File: src/rtl/mem_io_bridge_pkg.sv
// mem_io_bridge shared definitions: FSM states, access sizes, IO slots,
// and the byte-lane helpers used for stores and load extension.
package mem_io_bridge_pkg;

    typedef enum logic [1:0] {
        S_IDLE,
        S_MEM_WAIT,
        S_RESP
    } state_t;

    localparam logic [1:0] SZ_BYTE = 2'b00;
    localparam logic [1:0] SZ_HALF = 2'b01;
    localparam logic [1:0] SZ_WORD = 2'b10;
    localparam logic [1:0] SZ_ILL  = 2'b11;

    // IO map: N_OUT output slots, then switch slot, then status slot
    localparam int unsigned IO_STRIDE  = 4;
    localparam int unsigned IO_SW_SLOT = 0;
    localparam int unsigned IO_ST_SLOT = 1;

    function automatic logic [3:0] lane_be(
        input logic [1:0] size,
        input logic [1:0] off
    );
        logic [3:0] be;
        unique case (size)
            SZ_BYTE: be = 4'b0001 << off;
            SZ_HALF: be = 4'b0011 << off;
            default: be = 4'b1111;
        endcase
        return be;
    endfunction

    function automatic logic [31:0] load_ext(
        input logic [31:0] word,
        input logic [2:0]  f3,
        input logic [1:0]  off
    );
        logic [31:0] sh;
        logic [31:0] r;
        sh = word >> {off, 3'b000};
        unique case (f3[1:0])
            SZ_BYTE: r = f3[2] ? {24'b0, sh[7:0]}
                               : {{24{sh[7]}}, sh[7:0]};
            SZ_HALF: r = f3[2] ? {16'b0, sh[15:0]}
                               : {{16{sh[15]}}, sh[15:0]};
            default: r = sh;
        endcase
        return r;
    endfunction

endpackage

File: src/rtl/mem_io_bridge_io_sync.sv
// io_sync: STAGES-deep flop chain bringing asynchronous inputs into clk_i.
// Ports: clk_i, rst_n_i (async low), d_i (async in), q_o (synced out).
module io_sync
    import mem_io_bridge_pkg::*;
#(
    parameter int WIDTH  = 1,
    parameter int STAGES = 2
) (
    input  logic             clk_i,
    input  logic             rst_n_i,
    input  logic [WIDTH-1:0] d_i,
    output logic [WIDTH-1:0] q_o
);

    logic [WIDTH-1:0] chain_q [STAGES];

    always_ff @(posedge clk_i or negedge rst_n_i) begin
        if (!rst_n_i) begin
            for (int i = 0; i < STAGES; i++) chain_q[i] <= '0;
        end else begin
            chain_q[0] <= d_i;
            for (int i = 1; i < STAGES; i++) chain_q[i] <= chain_q[i-1];
        end
    end

    assign q_o = chain_q[STAGES-1];

endmodule

File: src/rtl/mem_io_bridge.sv
// mem_io_bridge: datapath load/store port split into a memory bus and a
// small IO window (output regs, synced switches, optional IRQ status).
// Ports: clk_i/rst_n_i; req_i/we_i/funct3_i/addr_i/wdata_i from datapath;
// rdata_o/done_o/err_o/stall_o back; mem_* bus; sw_i in; out_o, irq_o out.
// Build option: define IO_IRQ_EN for the switch-rise interrupt status reg.
module mem_io_bridge
    import mem_io_bridge_pkg::*;
#(
    parameter logic [31:0] IO_BASE     = 32'h100,
    parameter int          N_OUT       = 2,
    parameter int          OUT_W       = 4,
    parameter int          IN_W        = 4,
    parameter int          SYNC_STAGES = 2
) (
    input  logic                   clk_i,
    input  logic                   rst_n_i,
    input  logic                   req_i,
    input  logic                   we_i,
    input  logic [2:0]             funct3_i,
    input  logic [31:0]            addr_i,
    input  logic [31:0]            wdata_i,
    output logic [31:0]            rdata_o,
    output logic                   done_o,
    output logic                   err_o,
    output logic                   stall_o,
    output logic                   mem_req_o,
    output logic [3:0]             mem_be_o,
    output logic [31:0]            mem_addr_o,
    output logic [31:0]            mem_wdata_o,
    input  logic [31:0]            mem_rdata_i,
    input  logic                   mem_ack_i,
    input  logic [IN_W-1:0]        sw_i,
    output logic [N_OUT*OUT_W-1:0] out_o,
    output logic                   irq_o
);

    localparam logic [31:0] SW_ADDR =
        IO_BASE + 32'(IO_STRIDE * (N_OUT + IO_SW_SLOT));
    localparam logic [31:0] ST_ADDR =
        IO_BASE + 32'(IO_STRIDE * (N_OUT + IO_ST_SLOT));

    state_t           state_q, state_d;
    logic [IN_W-1:0]  sw_sync;
    logic [IN_W-1:0]  irq_stat;
    logic [OUT_W-1:0] out_q [N_OUT];
    logic [31:0]      waddr, lane_wd, io_rword;
    logic [29:0]      woff;
    logic [31:0]      rdata_q, mem_addr_q, mem_wdata_q;
    logic [3:0]       be_q;
    logic             err_q, we_q;
    logic [2:0]       f3_q;
    logic [1:0]       boff_q;
    logic             accept, bad;
    logic             is_out, is_sw, is_st, is_io;

    io_sync #(
        .WIDTH (IN_W),
        .STAGES(SYNC_STAGES)
    ) u_sync (
        .clk_i  (clk_i),
        .rst_n_i(rst_n_i),
        .d_i    (sw_i),
        .q_o    (sw_sync)
    );

    assign waddr   = {addr_i[31:2], 2'b00};
    assign woff    = addr_i[31:2] - IO_BASE[31:2];
    assign lane_wd = wdata_i << {addr_i[1:0], 3'b000};
    assign accept  = (state_q == S_IDLE) && req_i;

    assign bad = (funct3_i[1:0] == SZ_ILL)
               | ((funct3_i[1:0] == SZ_HALF) & addr_i[0])
               | ((funct3_i[1:0] == SZ_WORD) & (|addr_i[1:0]));

    assign is_out = (addr_i[31:2] >= IO_BASE[31:2])
                  && (woff < 30'(N_OUT));
    assign is_sw  = (waddr == SW_ADDR);
`ifdef IO_IRQ_EN
    assign is_st  = (waddr == ST_ADDR);
`else
    assign is_st  = 1'b0;
`endif
    assign is_io  = is_out | is_sw | is_st;

    always_comb begin
        io_rword = '0;
        if (is_sw) io_rword = 32'(sw_sync);
        if (is_st) io_rword = 32'(irq_stat);
        for (int k = 0; k < N_OUT; k++) begin
            if (is_out && woff == 30'(k)) io_rword = 32'(out_q[k]);
        end
    end

    always_ff @(posedge clk_i or negedge rst_n_i) begin
        if (!rst_n_i) state_q <= S_IDLE;
        else          state_q <= state_d;
    end

    always_comb begin
        state_d = state_q;
        unique case (state_q)
            S_IDLE: begin
                if (req_i) begin
                    state_d = (bad || is_io) ? S_RESP : S_MEM_WAIT;
                end
            end
            S_MEM_WAIT: if (mem_ack_i) state_d = S_RESP;
            S_RESP:     state_d = S_IDLE;
            default:    state_d = S_IDLE;
        endcase
    end

    // Request is latched on IDLE exit; IO reads sample on that same edge
    always_ff @(posedge clk_i or negedge rst_n_i) begin
        if (!rst_n_i) begin
            we_q        <= 1'b0;
            f3_q        <= '0;
            boff_q      <= '0;
            err_q       <= 1'b0;
            rdata_q     <= '0;
            be_q        <= '0;
            mem_addr_q  <= '0;
            mem_wdata_q <= '0;
        end else begin
            if (accept) begin
                we_q   <= we_i;
                f3_q   <= funct3_i;
                boff_q <= addr_i[1:0];
                err_q  <= bad;
                if (bad) begin
                    rdata_q <= '0;
                end else if (is_io) begin
                    rdata_q <= we_i ? '0
                             : load_ext(io_rword, funct3_i, addr_i[1:0]);
                end else begin
                    mem_addr_q  <= waddr;
                    mem_wdata_q <= lane_wd;
                    be_q        <= we_i ? lane_be(funct3_i[1:0], addr_i[1:0])
                                        : 4'b0000;
                end
            end
            if (state_q == S_MEM_WAIT && mem_ack_i) begin
                rdata_q <= we_q ? '0 : load_ext(mem_rdata_i, f3_q, boff_q);
            end
        end
    end

    always_ff @(posedge clk_i or negedge rst_n_i) begin
        if (!rst_n_i) begin
            for (int k = 0; k < N_OUT; k++) out_q[k] <= '0;
        end else if (accept && !bad && we_i && is_out) begin
            for (int k = 0; k < N_OUT; k++) begin
                if (woff == 30'(k)) out_q[k] <= lane_wd[OUT_W-1:0];
            end
        end
    end

`ifdef IO_IRQ_EN
    logic [IN_W-1:0] sw_prev, st_clr;

    assign st_clr = (accept && !bad && we_i && is_st)
                  ? lane_wd[IN_W-1:0] : '0;

    // A rise in the same cycle as a clear keeps the bit set
    always_ff @(posedge clk_i or negedge rst_n_i) begin
        if (!rst_n_i) begin
            sw_prev  <= '0;
            irq_stat <= '0;
        end else begin
            sw_prev  <= sw_sync;
            irq_stat <= (irq_stat & ~st_clr) | (sw_sync & ~sw_prev);
        end
    end

    assign irq_o = |irq_stat;
`else
    assign irq_stat = '0;
    assign irq_o    = 1'b0;
`endif

    for (genvar k = 0; k < N_OUT; k++) begin : g_out
        assign out_o[k*OUT_W +: OUT_W] = out_q[k];
    end

    assign done_o      = (state_q == S_RESP);
    assign err_o       = done_o & err_q;
    assign rdata_o     = rdata_q;
    assign stall_o     = req_i & ~done_o;
    assign mem_req_o   = (state_q == S_MEM_WAIT);
    assign mem_be_o    = mem_req_o ? be_q : 4'b0000;
    assign mem_addr_o  = mem_addr_q;
    assign mem_wdata_o = mem_wdata_q;

endmodule

File: config.mk
export PLATFORM = ihp-sg13g2
export DESIGN_NAME = mem_io_bridge
export DESIGN_NICKNAME = d
export VERILOG_FILES = /design/src/rtl/mem_io_bridge_pkg.sv /design/src/rtl/mem_io_bridge_io_sync.sv /design/src/rtl/mem_io_bridge.sv
export SDC_FILE = /design/constraint.sdc
export NUM_CORES = 1
export LEC_CHECK = 0
export ABC_AREA = 1
export BUFFER_PORTS_ARGS = -buffer_cell sg13g2_buf_2
export CAP_MARGIN = 20
export CORE_AREA = 18 18 209 164
export DETAILED_ROUTE_END_ITERATION = 8
export DIE_AREA = 0 0 227 182
export HOLD_SLACK_MARGIN = 0.08
export PLACE_DENSITY_LB_ADDON = 0.15
export SETUP_SLACK_MARGIN = 0.1
export SLEW_MARGIN = 10
export SYNTH_ARGS = -nofsm -noshare
export SYNTH_HDL_FRONTEND = slang
export SYNTH_HIERARCHICAL = 1
export SYNTH_SLANG_ARGS = --single-unit
File: constraint.sdc
create_clock -name clk_i -period 1.9 [get_ports clk_i]
set_input_delay 0.19 -clock clk_i [delete_from_list [all_inputs] [get_ports clk_i]]
set_output_delay 0.19 -clock clk_i [all_outputs]
set_load 0.005 [all_outputs]
File: ihp-sg13g2_excerpts/config.mk
# Excerpt of ihp-sg13g2/config.mk
# A value set with ?= is a default, which the design's own settings replace.
export DONT_USE_CELLS += \
sg13g2_lgcp_1 \
sg13g2_sighold \
sg13g2_slgcp_1 \
sg13g2_dfrbp_2
export CORE_MARGIN ?= 17.5
export PLACE_DENSITY ?= 0.65
export MIN_ROUTING_LAYER    ?= Metal2
export MAX_ROUTING_LAYER    ?= Metal5
File: ihp-sg13g2_excerpts/tech.lef
# Excerpt of ihp-sg13g2/lef/sg13g2_tech.lef
LAYER Metal1
  TYPE ROUTING ;
  DIRECTION HORIZONTAL ;
  PITCH 0.42 ;
  WIDTH 0.16 ;
END Metal1
LAYER Metal2
  TYPE ROUTING ;
  DIRECTION VERTICAL ;
  PITCH 0.48 ;
  WIDTH 0.20 ;
END Metal2
LAYER Metal3
  TYPE ROUTING ;
  DIRECTION HORIZONTAL ;
  PITCH 0.42 ;
  WIDTH 0.20 ;
END Metal3
LAYER Metal4
  TYPE ROUTING ;
  DIRECTION VERTICAL ;
  PITCH 0.48 ;
  WIDTH 0.20 ;
END Metal4
LAYER Metal5
  TYPE ROUTING ;
  DIRECTION HORIZONTAL ;
  PITCH 0.42 ;
  WIDTH 0.20 ;
END Metal5
# Excerpt of ihp-sg13g2/lef/sg13g2_stdcell.lef
SITE CoreSite
  CLASS CORE ;
  SIZE 0.48 BY 3.78 ;
END CoreSite
File: ihp-sg13g2_excerpts/setRC.tcl
# Excerpt of ihp-sg13g2/setRC.tcl
# kohm/um and pF/um, for estimates until the routed wires are extracted.
set_layer_rc -layer Metal2 -resistance 2.53519E-03 -capacitance 1.69121E-04
set_layer_rc -layer Metal3 -resistance 1.54329E-03 -capacitance 1.82832E-04
set_layer_rc -layer Metal4 -resistance 6.31424E-04 -capacitance 1.66454E-04
set_layer_rc -layer Metal5 -resistance 6.84051E-04 -capacitance 8.57431E-05
set_wire_rc -signal -resistance 2.07259E-03 -capacitance 1.73072E-04
set_wire_rc -clock -resistance 2.48603E-03 -capacitance 1.44812E-04
File: ihp-sg13g2_excerpts/cells.lib
/* Excerpt of the cell library that the flow read, with its values unchanged. Cells: for some kinds
   of gate, the type with the most total area after synthesis. It also covers part of the worst
   setup path after layout. Some of that path's arcs have their delay table, with only the index
   points near the path's slews and loads. Where several tables fit an arc's edges, the slowest sets
   its delay; tables that set no delay on this path are left out. The other tables are samples, cut
   to their first index points. Everything else is left out. */
/* ihp-sg13g2/lib/sg13g2_stdcell_typ_1p20V_25C.lib */
library (sg13g2_stdcell_typ_1p20V_25C) {
  delay_model : table_lookup;
  capacitive_load_unit (1,pf);
  leakage_power_unit : "1pW";
  time_unit : "1ns";
  voltage_unit : "1V";
  nom_temperature : 25;
  nom_voltage : 1.2;
  operating_conditions (sg13g2_stdcell_typ_1p20V_25C) {
    process : 1;
    temperature : 25;
    voltage : 1.2;
  }
  power_lut_template (POWER_7x7ds1) {
    variable_1 : input_transition_time;
    variable_2 : total_output_net_capacitance;
  }
  lu_table_template (TIMING_DELAY_7x7ds1) {
    variable_1 : input_net_transition;
    variable_2 : total_output_net_capacitance;
  }
  power_lut_template (passive_POWER_7x1ds1) {
    variable_1 : input_transition_time;
  }
  cell (sg13g2_buf_2) {
    area : 9.072;
    pin (X) {
      direction : "output";
      function : "A";
      timing () {
        related_pin : "A";
        timing_sense : positive_unate;
        timing_type : combinational;
        cell_rise (TIMING_DELAY_7x7ds1) {
          index_1 ("0.0966, 0.174, 0.3294");
          index_2 ("0.0468, 0.078");
          values ( \
            "0.164723, 0.20844", \
            "0.190429, 0.234213", \
            "0.229717, 0.272788" \
          );
        }
      }
    }
    pin (A) {
      direction : "input";
      capacitance : 0.00261926;
    }
  }
  cell (sg13g2_dfrbpq_1) {
    area : 48.9888;
    cell_leakage_power : 510.516;
    pin (Q) {
      direction : "output";
      function : "IQ";
    }
    pin (CLK) {
      direction : "input";
      capacitance : 0.00276968;
      internal_power () {
        rise_power (passive_POWER_7x1ds1) {
          index_1 ("0.0186, 0.0966, 0.174");
          values ( \
            "0.0110468, 0.0106605, 0.0106869" \
          );
        }
      }
    }
    pin (D) {
      direction : "input";
      capacitance : 0.00141962;
    }
    pin (RESET_B) {
      direction : "input";
      capacitance : 0.00508666;
    }
    ff (IQ,IQN) {
      clear : "RESET_B'";
      clocked_on : "CLK";
      next_state : "D";
    }
  }
  cell (sg13g2_inv_1) {
    area : 5.4432;
    cell_leakage_power : 63.0032;
    pin (Y) {
      direction : "output";
      function : "!(A)";
      timing () {
        related_pin : "A";
        timing_sense : negative_unate;
        timing_type : combinational;
        cell_rise (TIMING_DELAY_7x7ds1) {
          index_1 ("0.0186, 0.0966, 0.174");
          index_2 ("0.001, 0.0234, 0.039");
          values ( \
            "0.0205647, 0.0848969, 0.128137", \
            "0.0398334, 0.127379, 0.172342", \
            "0.0494593, 0.16103, 0.211237" \
          );
        }
      }
    }
    pin (A) {
      direction : "input";
      capacitance : 0.00286745;
    }
  }
  cell (sg13g2_mux2_1) {
    area : 18.144;
    cell_leakage_power : 246.339;
    pin (X) {
      direction : "output";
      function : "(!S*A0)+(S*A1)";
      timing () {
        related_pin : "S";
        timing_sense : negative_unate;
        timing_type : combinational;
        when : "(A0 * !A1)";
        cell_fall (TIMING_DELAY_7x7ds1) {
          index_1 ("0.0966, 0.174, 0.3294");
          index_2 ("0.001, 0.0234");
          values ( \
            "0.171992, 0.237997", \
            "0.193266, 0.259153", \
            "0.223782, 0.289763" \
          );
        }
      }
    }
    pin (A0) {
      direction : "input";
      capacitance : 0.00278055;
    }
    pin (A1) {
      direction : "input";
      capacitance : 0.00288461;
    }
    pin (S) {
      direction : "input";
      capacitance : 0.00505031;
    }
  }
  cell (sg13g2_nand2_1) {
    area : 7.2576;
    cell_leakage_power : 81.2456;
    pin (Y) {
      direction : "output";
      function : "!(A*B)";
    }
    pin (A) {
      direction : "input";
      capacitance : 0.00288593;
    }
    pin (B) {
      direction : "input";
      capacitance : 0.00297812;
    }
  }
  cell (sg13g2_nand3_1) {
    area : 9.072;
    pin (Y) {
      direction : "output";
      function : "!(A*B*C)";
      timing () {
        related_pin : "A";
        timing_sense : negative_unate;
        timing_type : combinational;
        cell_rise (TIMING_DELAY_7x7ds1) {
          index_1 ("0.0186, 0.0966");
          index_2 ("0.001, 0.0234");
          values ( \
            "0.0256186, 0.0893872", \
            "0.0492942, 0.132368" \
          );
        }
        cell_fall (TIMING_DELAY_7x7ds1) {
          index_1 ("0.0186, 0.0966");
          index_2 ("0.001, 0.0234, 0.039");
          values ( \
            "0.0439296, 0.180243, 0.273306", \
            "0.0694206, 0.217081, 0.310674" \
          );
        }
      }
    }
    pin (A) {
      direction : "input";
      capacitance : 0.00287977;
    }
    pin (B) {
      direction : "input";
      capacitance : 0.00300949;
    }
    pin (C) {
      direction : "input";
      capacitance : 0.00297917;
    }
  }
  cell (sg13g2_nor2b_2) {
    area : 12.7008;
    pin (Y) {
      direction : "output";
      function : "!(A+!B_N)";
      timing () {
        related_pin : "A";
        timing_sense : negative_unate;
        timing_type : combinational;
        cell_rise (TIMING_DELAY_7x7ds1) {
          index_1 ("0.174, 0.3294");
          index_2 ("0.001, 0.0468, 0.078");
          values ( \
            "0.0617032, 0.235822, 0.327424", \
            "0.0761514, 0.293664, 0.394833" \
          );
        }
      }
    }
    pin (A) {
      direction : "input";
      capacitance : 0.00567165;
    }
    pin (B_N) {
      direction : "input";
      capacitance : 0.00268047;
    }
  }
  cell (sg13g2_o21ai_1) {
    area : 9.072;
    cell_leakage_power : 126.64;
    pin (Y) {
      direction : "output";
      function : "!((A1+A2)*B1)";
      internal_power () {
        related_pin : "B1";
        rise_power (POWER_7x7ds1) {
          index_1 ("0.0186, 0.0966, 0.174");
          index_2 ("0.001, 0.0234");
          values ( \
            "0.00172614, 0.00224959", \
            "0.00156982, 0.00200902", \
            "0.00172095, 0.00186158" \
          );
        }
      }
    }
    pin (A1) {
      direction : "input";
      capacitance : 0.00337155;
    }
    pin (A2) {
      direction : "input";
      capacitance : 0.0033406;
    }
    pin (B1) {
      direction : "input";
      capacitance : 0.00320963;
    }
  }
}
Cells and area after synthesis, for the excerpt's cell types --
Instances and area:
- dfrbpq_1 | count 123, area 6025.6 um^2
- o21ai_1 | count 112, area 1016.1 um^2
- nand2_1 | count 103, area 747.5 um^2
- mux2_1 | count 31, area 562.5 um^2
- inv_1 | count 91, area 495.3 um^2
- nand3_1 | count 49, area 444.5 um^2
- buf_2 | count 10, area 90.7 um^2
- nor2b_2 | count 1, area 12.7 um^2
- types not in the excerpt (24) | count 260, area 2685.3 um^2
- all cells | count 780, area 12080.3 um^2

Cell delays on the worst setup path of the routed design --
Loads are pin plus wire capacitance. Wire resistance can move a delay away from a plain table lookup.
Start of the path: path type input to register, input arrival 0.1900 ns
Arc by arc:
- dlygate4sd3_1 | pins A->X, edge in and out fall->fall, input wire delay 0.0001 ns, input slew 0.0002 ns, load 0.0072 pF, cell delay 0.3705 ns, arrival at the output 0.5606 ns
- buf_2 | pins A->X, edge in and out fall->fall, input wire delay 0.0001 ns, input slew 0.0487 ns, load 0.0039 pF, cell delay 0.0790 ns, arrival at the output 0.6397 ns
- inv_1 | pins A->Y, edge in and out fall->rise, input wire delay 0.0000 ns, input slew 0.0208 ns, load 0.0086 pF, cell delay 0.0430 ns, arrival at the output 0.6828 ns
- nand3_1 | pins C->Y, edge in and out rise->fall, input wire delay 0.0000 ns, input slew 0.0416 ns, load 0.0288 pF, cell delay 0.2334 ns, arrival at the output 0.9162 ns
- nor2b_2 | pins A->Y, edge in and out fall->rise, input wire delay 0.0008 ns, input slew 0.2517 ns, load 0.0103 pF, cell delay 0.1088 ns, arrival at the output 1.0259 ns
- nand3_1 | pins A->Y, edge in and out rise->fall, input wire delay 0.0001 ns, input slew 0.0918 ns, load 0.0073 pF, cell delay 0.1090 ns, arrival at the output 1.1349 ns
- nor2_1 | pins A->Y, edge in and out fall->rise, input wire delay 0.0001 ns, input slew 0.0906 ns, load 0.0064 pF, cell delay 0.0968 ns, arrival at the output 1.2318 ns
- nand2b_2 | pins B->Y, edge in and out rise->fall, input wire delay 0.0000 ns, input slew 0.0743 ns, load 0.0118 pF, cell delay 0.0699 ns, arrival at the output 1.3017 ns
- nand3_1 | pins A->Y, edge in and out fall->rise, input wire delay 0.0001 ns, input slew 0.0547 ns, load 0.0185 pF, cell delay 0.0932 ns, arrival at the output 1.3949 ns
- buf_1 | pins A->X, edge in and out rise->rise, input wire delay 0.0002 ns, input slew 0.0975 ns, load 0.0260 pF, cell delay 0.1567 ns, arrival at the output 1.5518 ns
- buf_2 | pins A->X, edge in and out rise->rise, input wire delay 0.0002 ns, input slew 0.1124 ns, load 0.0533 pF, cell delay 0.1785 ns, arrival at the output 1.7305 ns
- mux2_1 | pins S->X, edge in and out rise->fall, input wire delay 0.0010 ns, input slew 0.1156 ns, load 0.0046 pF, cell delay 0.1879 ns, arrival at the output 1.9194 ns
At the end point: arrival time 1.9194 ns, required time 2.1448 ns, path slack 0.2254 ns

==> impl_metrics.csv <==
group,metric,value,unit
status,status,"complete, but fails checks",
status,violations,"fanout limit",
grt,groute.usage.overall,0.101,
floorplan,row_count,38,
yosys,syn_area,0.0121,mm^2
grt,grt_start_max_net_pins,17,
cells_and_area,fillCellCount,1479,
placed_design,dp.cells,1029,
grt,grt_overflow,0,
hold_path,min_path_type,"in -> reg",
clocking,cts-root-buf,"buf_8",
setup_path,path_buf_inv,5,
setup_path,cpLargestDelayFamily,"buffers and inverters",
pwr,power_leakage,0.815,uW
setup_path,r2r_cells,10,
routing,drtAntennaViolNets,0,
routing,dr_total_vias,6360,
sta,rsz0062_at_grt,"false",
yosys,synth_seq_area_share,0.499,
yosys,synth_cell_types,32,
sta,relSlewSlack,0.856,
floorplan,tapCellCount,0,
setup_path,r2r-end,"rdata_o[26]$_DFFE_PN0P_",
clocking,cts_max_level,5,
pwr,totalPowerFinal,10200,uW
yosys,syn_avg_cell_area,15.5,um^2
floorplan,die_h,182,um
sta,fin_setup_tns,0,ps
yosys,synth_cells,780,
sta,setup_viol,0,
cells_and_area,regArea,0.00603,mm^2
sta,max_clock_freq,597,MHz
setup_path,path_max_fanout,8,
setup_path,path_common_cell,"nand3_1",
sta,holdWs,101,ps
clocking,cts_sinks,123,
setup_path,r2r_start,"boff_q[0]$_DFFE_PN0P_",
sta,drv_fanout,1,
sta,fin_skew,6.95,ps
routing,firstDrtPassIters,4,
floorplan,ioPinCount,221,
placed_design,place_worst_setup_slack,199,ps
sta,hold_viol_final,0,
setup_path,crit_path_end,"mem_addr_o[22]$_DFFE_PN0P_",
setup_path,crit_path_end_kind,"flip-flop",
setup_path,startpoint,"addr_i[28]",
sta,setup_ws,225,ps
yosys,synth_seq_cells,123,
cells_and_area,multiInputGateArea,0.00483,mm^2
cells_and_area,final_nets,1232,
setup_path,worstPathRequired,2140,ps
setup_path,worst_path_max_delay_cell,"dlygate4sd3_1",
grt,grt_first_pass_wirelength,48000,um
flow_run,drv_cap,0,
sta,post-route-min-period,1670,ps
grt,grt_pass1_vias,6878,
floorplan,start_util,0.441,
setup_path,cp-start-kind,"input port",
yosys,synth-warning-count,4,
pwr,ir_worst_vdd,0.0114,V
cells_and_area,areaGrowthSynthToFinish,34.2,%
sta,slew_viol_final,0,
pwr,powerDensity,631,mW/mm^2
clocking,numCtsBuffers,49,
setup_path,path_depth,12,
setup_path,cp_cell_sequence,"dlygate4sd3_1 -> buf_2 -> inv_1 -> nand3_1 -> nor2b_2 -> nand3_1 -> nor2_1 -> nand2b_2 -> nand3_1 -> buf_1 -> buf_2 -> mux2_1",
floorplan,core_region_area,0.0274,mm^2
clocking,worstSkewPairLatency,360,ps
cells_and_area,finalNonFillerCells,1127,
setup_path,path_class,"in -> reg",
cells_and_area,antenna_cells,0,
clocking,clk_pin_slew,20,ps
setup_path,ff2ff_setup_slack,460,ps
sta,worst_pin_slew,362,ps
routing,wire_per_inst,28.3,um
clocking,cts_buffer_depth,3,
floorplan,dieArea,0.0413,mm^2
sta,period_share,0.881,
setup_path,slowest_delay,370,ps
routing,totalWireLength,31900,um
clocking,cts_tree,"done",
setup_path,cp.arrival,1920,ps
floorplan,die_width,227,um
placed_design,gp_congestion,0.554,
routing,drt_iter0_drc,288,
placed_design,hpwlAfterDp,25200,um
routing,vias_per_cell,5.64,
cells_and_area,drive_gt1_frac,0.282,
placed_design,io_buffers,217,
grt,antenna_found_initial,0,
routing,drc,0,
state kept, by name, indices dropped and copies added, names as in the netlist:
register / cells
err_q: 1
state_q: 2
out_o: 8
rdata_o: 32
mem_addr_o: 30
f3_q: 3
u_sync/chain_q: 4
u_sync/q_o: 4
mem_wdata_o: 32
be_q: 4
we_q: 1
boff_q: 2
area by class of cell:
| cell class | instances | area share |
|---|---|---|
| Inverter | 94 | 0.0319 |
| Tie cell | 3 | 0.00134 |
| Clock buffer | 49 | 0.0928 |
| Multi-Input combinational cell | 513 | 0.298 |
| Clock inverter | 5 | 0.00168 |
| Sequential cell | 123 | 0.372 |
| Timing Repair Buffer | 340 | 0.203 |
layout by cell type (no fill, tap or decap), types with 4 or more instances in the layout:
| cell | n |
|---|---|
| dlygate4sd3_1 | 44 |
| a221oi_1 | 8 |
| nand2b_1 | 14 |
| buf_8 | 34 |
| nand2_1 | 103 |
| nand2_2 | 21 |
| buf_2 | 224 |
| a21o_1 | 7 |
| nor2b_1 | 14 |
| buf_1 | 71 |
| buf_16 | 16 |
| nor2_2 | 15 |
| inv_1 | 96 |
| a21oi_1 | 49 |
| nand3_1 | 49 |
| dfrbpq_1 | 123 |
| mux2_1 | 31 |
| o21ai_1 | 112 |
| nor2_1 | 57 |
| nor3_1 | 19 |
| nand4_1 | 4 |
through the flow:
step | cell area [um^2] | utilization
finish | 16200 | 0.592
detailed placement | 14000 | 0.510
CTS | 16200 | 0.592
global route | 16200 | 0.592
floorplan | 12100 | -
global placement | 14000 | 0.510
kinds of logic after synthesis:
logic type                after synthesis  share of synthesized area
DFF                                   123                      0.499
AOI/OAI and AO/OA                     177                      0.139
other                                   1                   0.000601
buffers and inverters                 143                      0.101
muxes                                  32                     0.0482
and+or+nand+nor                       303                      0.211
xor gates and xnor gates                1                    0.00120
tightest hold or removal path, delay by kind of cell:
family | cells | cell delay (ps)
buf+inv | 1 | 60
compound gates | 2 | 150
routing by layer:
layer / up-vias / wire [um] / share of wire / global-route usage
Metal1: 3341 / - / - / -
Metal2: 2947 / 16800 / 0.53 / 0.238
Metal3: 72 / 14800 / 0.47 / 0.174
Metal4: 0 / 250 / 0.0078 / 0
Metal5: - / 0 / 0 / 0
cells in the mapped netlist:
cell      number  area share
and3_1         1      0.0011
buf_8          7       0.014
nor2b_1       14       0.011
o21ai_1      112       0.084
dfrbpq_1     123        0.50
nand2_1      103       0.062
tielo          1     0.00060
buf_4          3      0.0036
nor3_1        19       0.014
buf_2         10      0.0075
nor2b_2        1      0.0011
nor2_1        57       0.034
nand2b_2       1      0.0012
mux2_2         1      0.0017
a21oi_1       49       0.037
inv_2          3      0.0018
a21oi_2        1      0.0012
nor3_2         1      0.0014
nand3_1       49       0.037
buf_16         5       0.019
a221oi_1       8      0.0096
mux2_1        31       0.047
nor2_2        15       0.014
xnor2_1        1      0.0012
nand4_1        4      0.0036
nand2_2       21       0.019
nor4_1         1     0.00090
a21o_1         7      0.0074
and2_1         2      0.0015
inv_1         91       0.041
nand2b_1      14       0.011
buf_1         24       0.014
worst min path at each step:
stage | startpoint | end | slack [ps] | depth (start not counted)
2_1_floorplan | u_sync/chain_q[4]$_DFF_PN0_ | u_sync/q_o[0]$_DFF_PN0_ | 180 | 0
3_3_place_gp | u_sync/chain_q[6]$_DFF_PN0_ | u_sync/q_o[2]$_DFF_PN0_ | 190 | 0
3_5_place_dp | u_sync/chain_q[4]$_DFF_PN0_ | u_sync/q_o[0]$_DFF_PN0_ | 190 | 0
4_1_cts | wdata_i[17] | mem_wdata_o[25]$_DFFE_PN0P_ | 90 | 3
5_1_grt | wdata_i[17] | mem_wdata_o[25]$_DFFE_PN0P_ | 80 | 3
6_report | wdata_i[17] | mem_wdata_o[25]$_DFFE_PN0P_ | 100 | 3
report_power, final:
group	total [uW]	switching [uW]	internal (uW)
sequential	4780	283	4500
clock	3510	1020	2500
combinational	1930	1000	930
total	10200	2300	7930
what timing repair did:
action,CTS,global route
endpoints found under the hold margin,47,0
endpoints found under the setup margin,0,14
resized for setup,0,2
setup buffers,0,0
hold buffers,44,0
(Power assumes the default switching activity.)
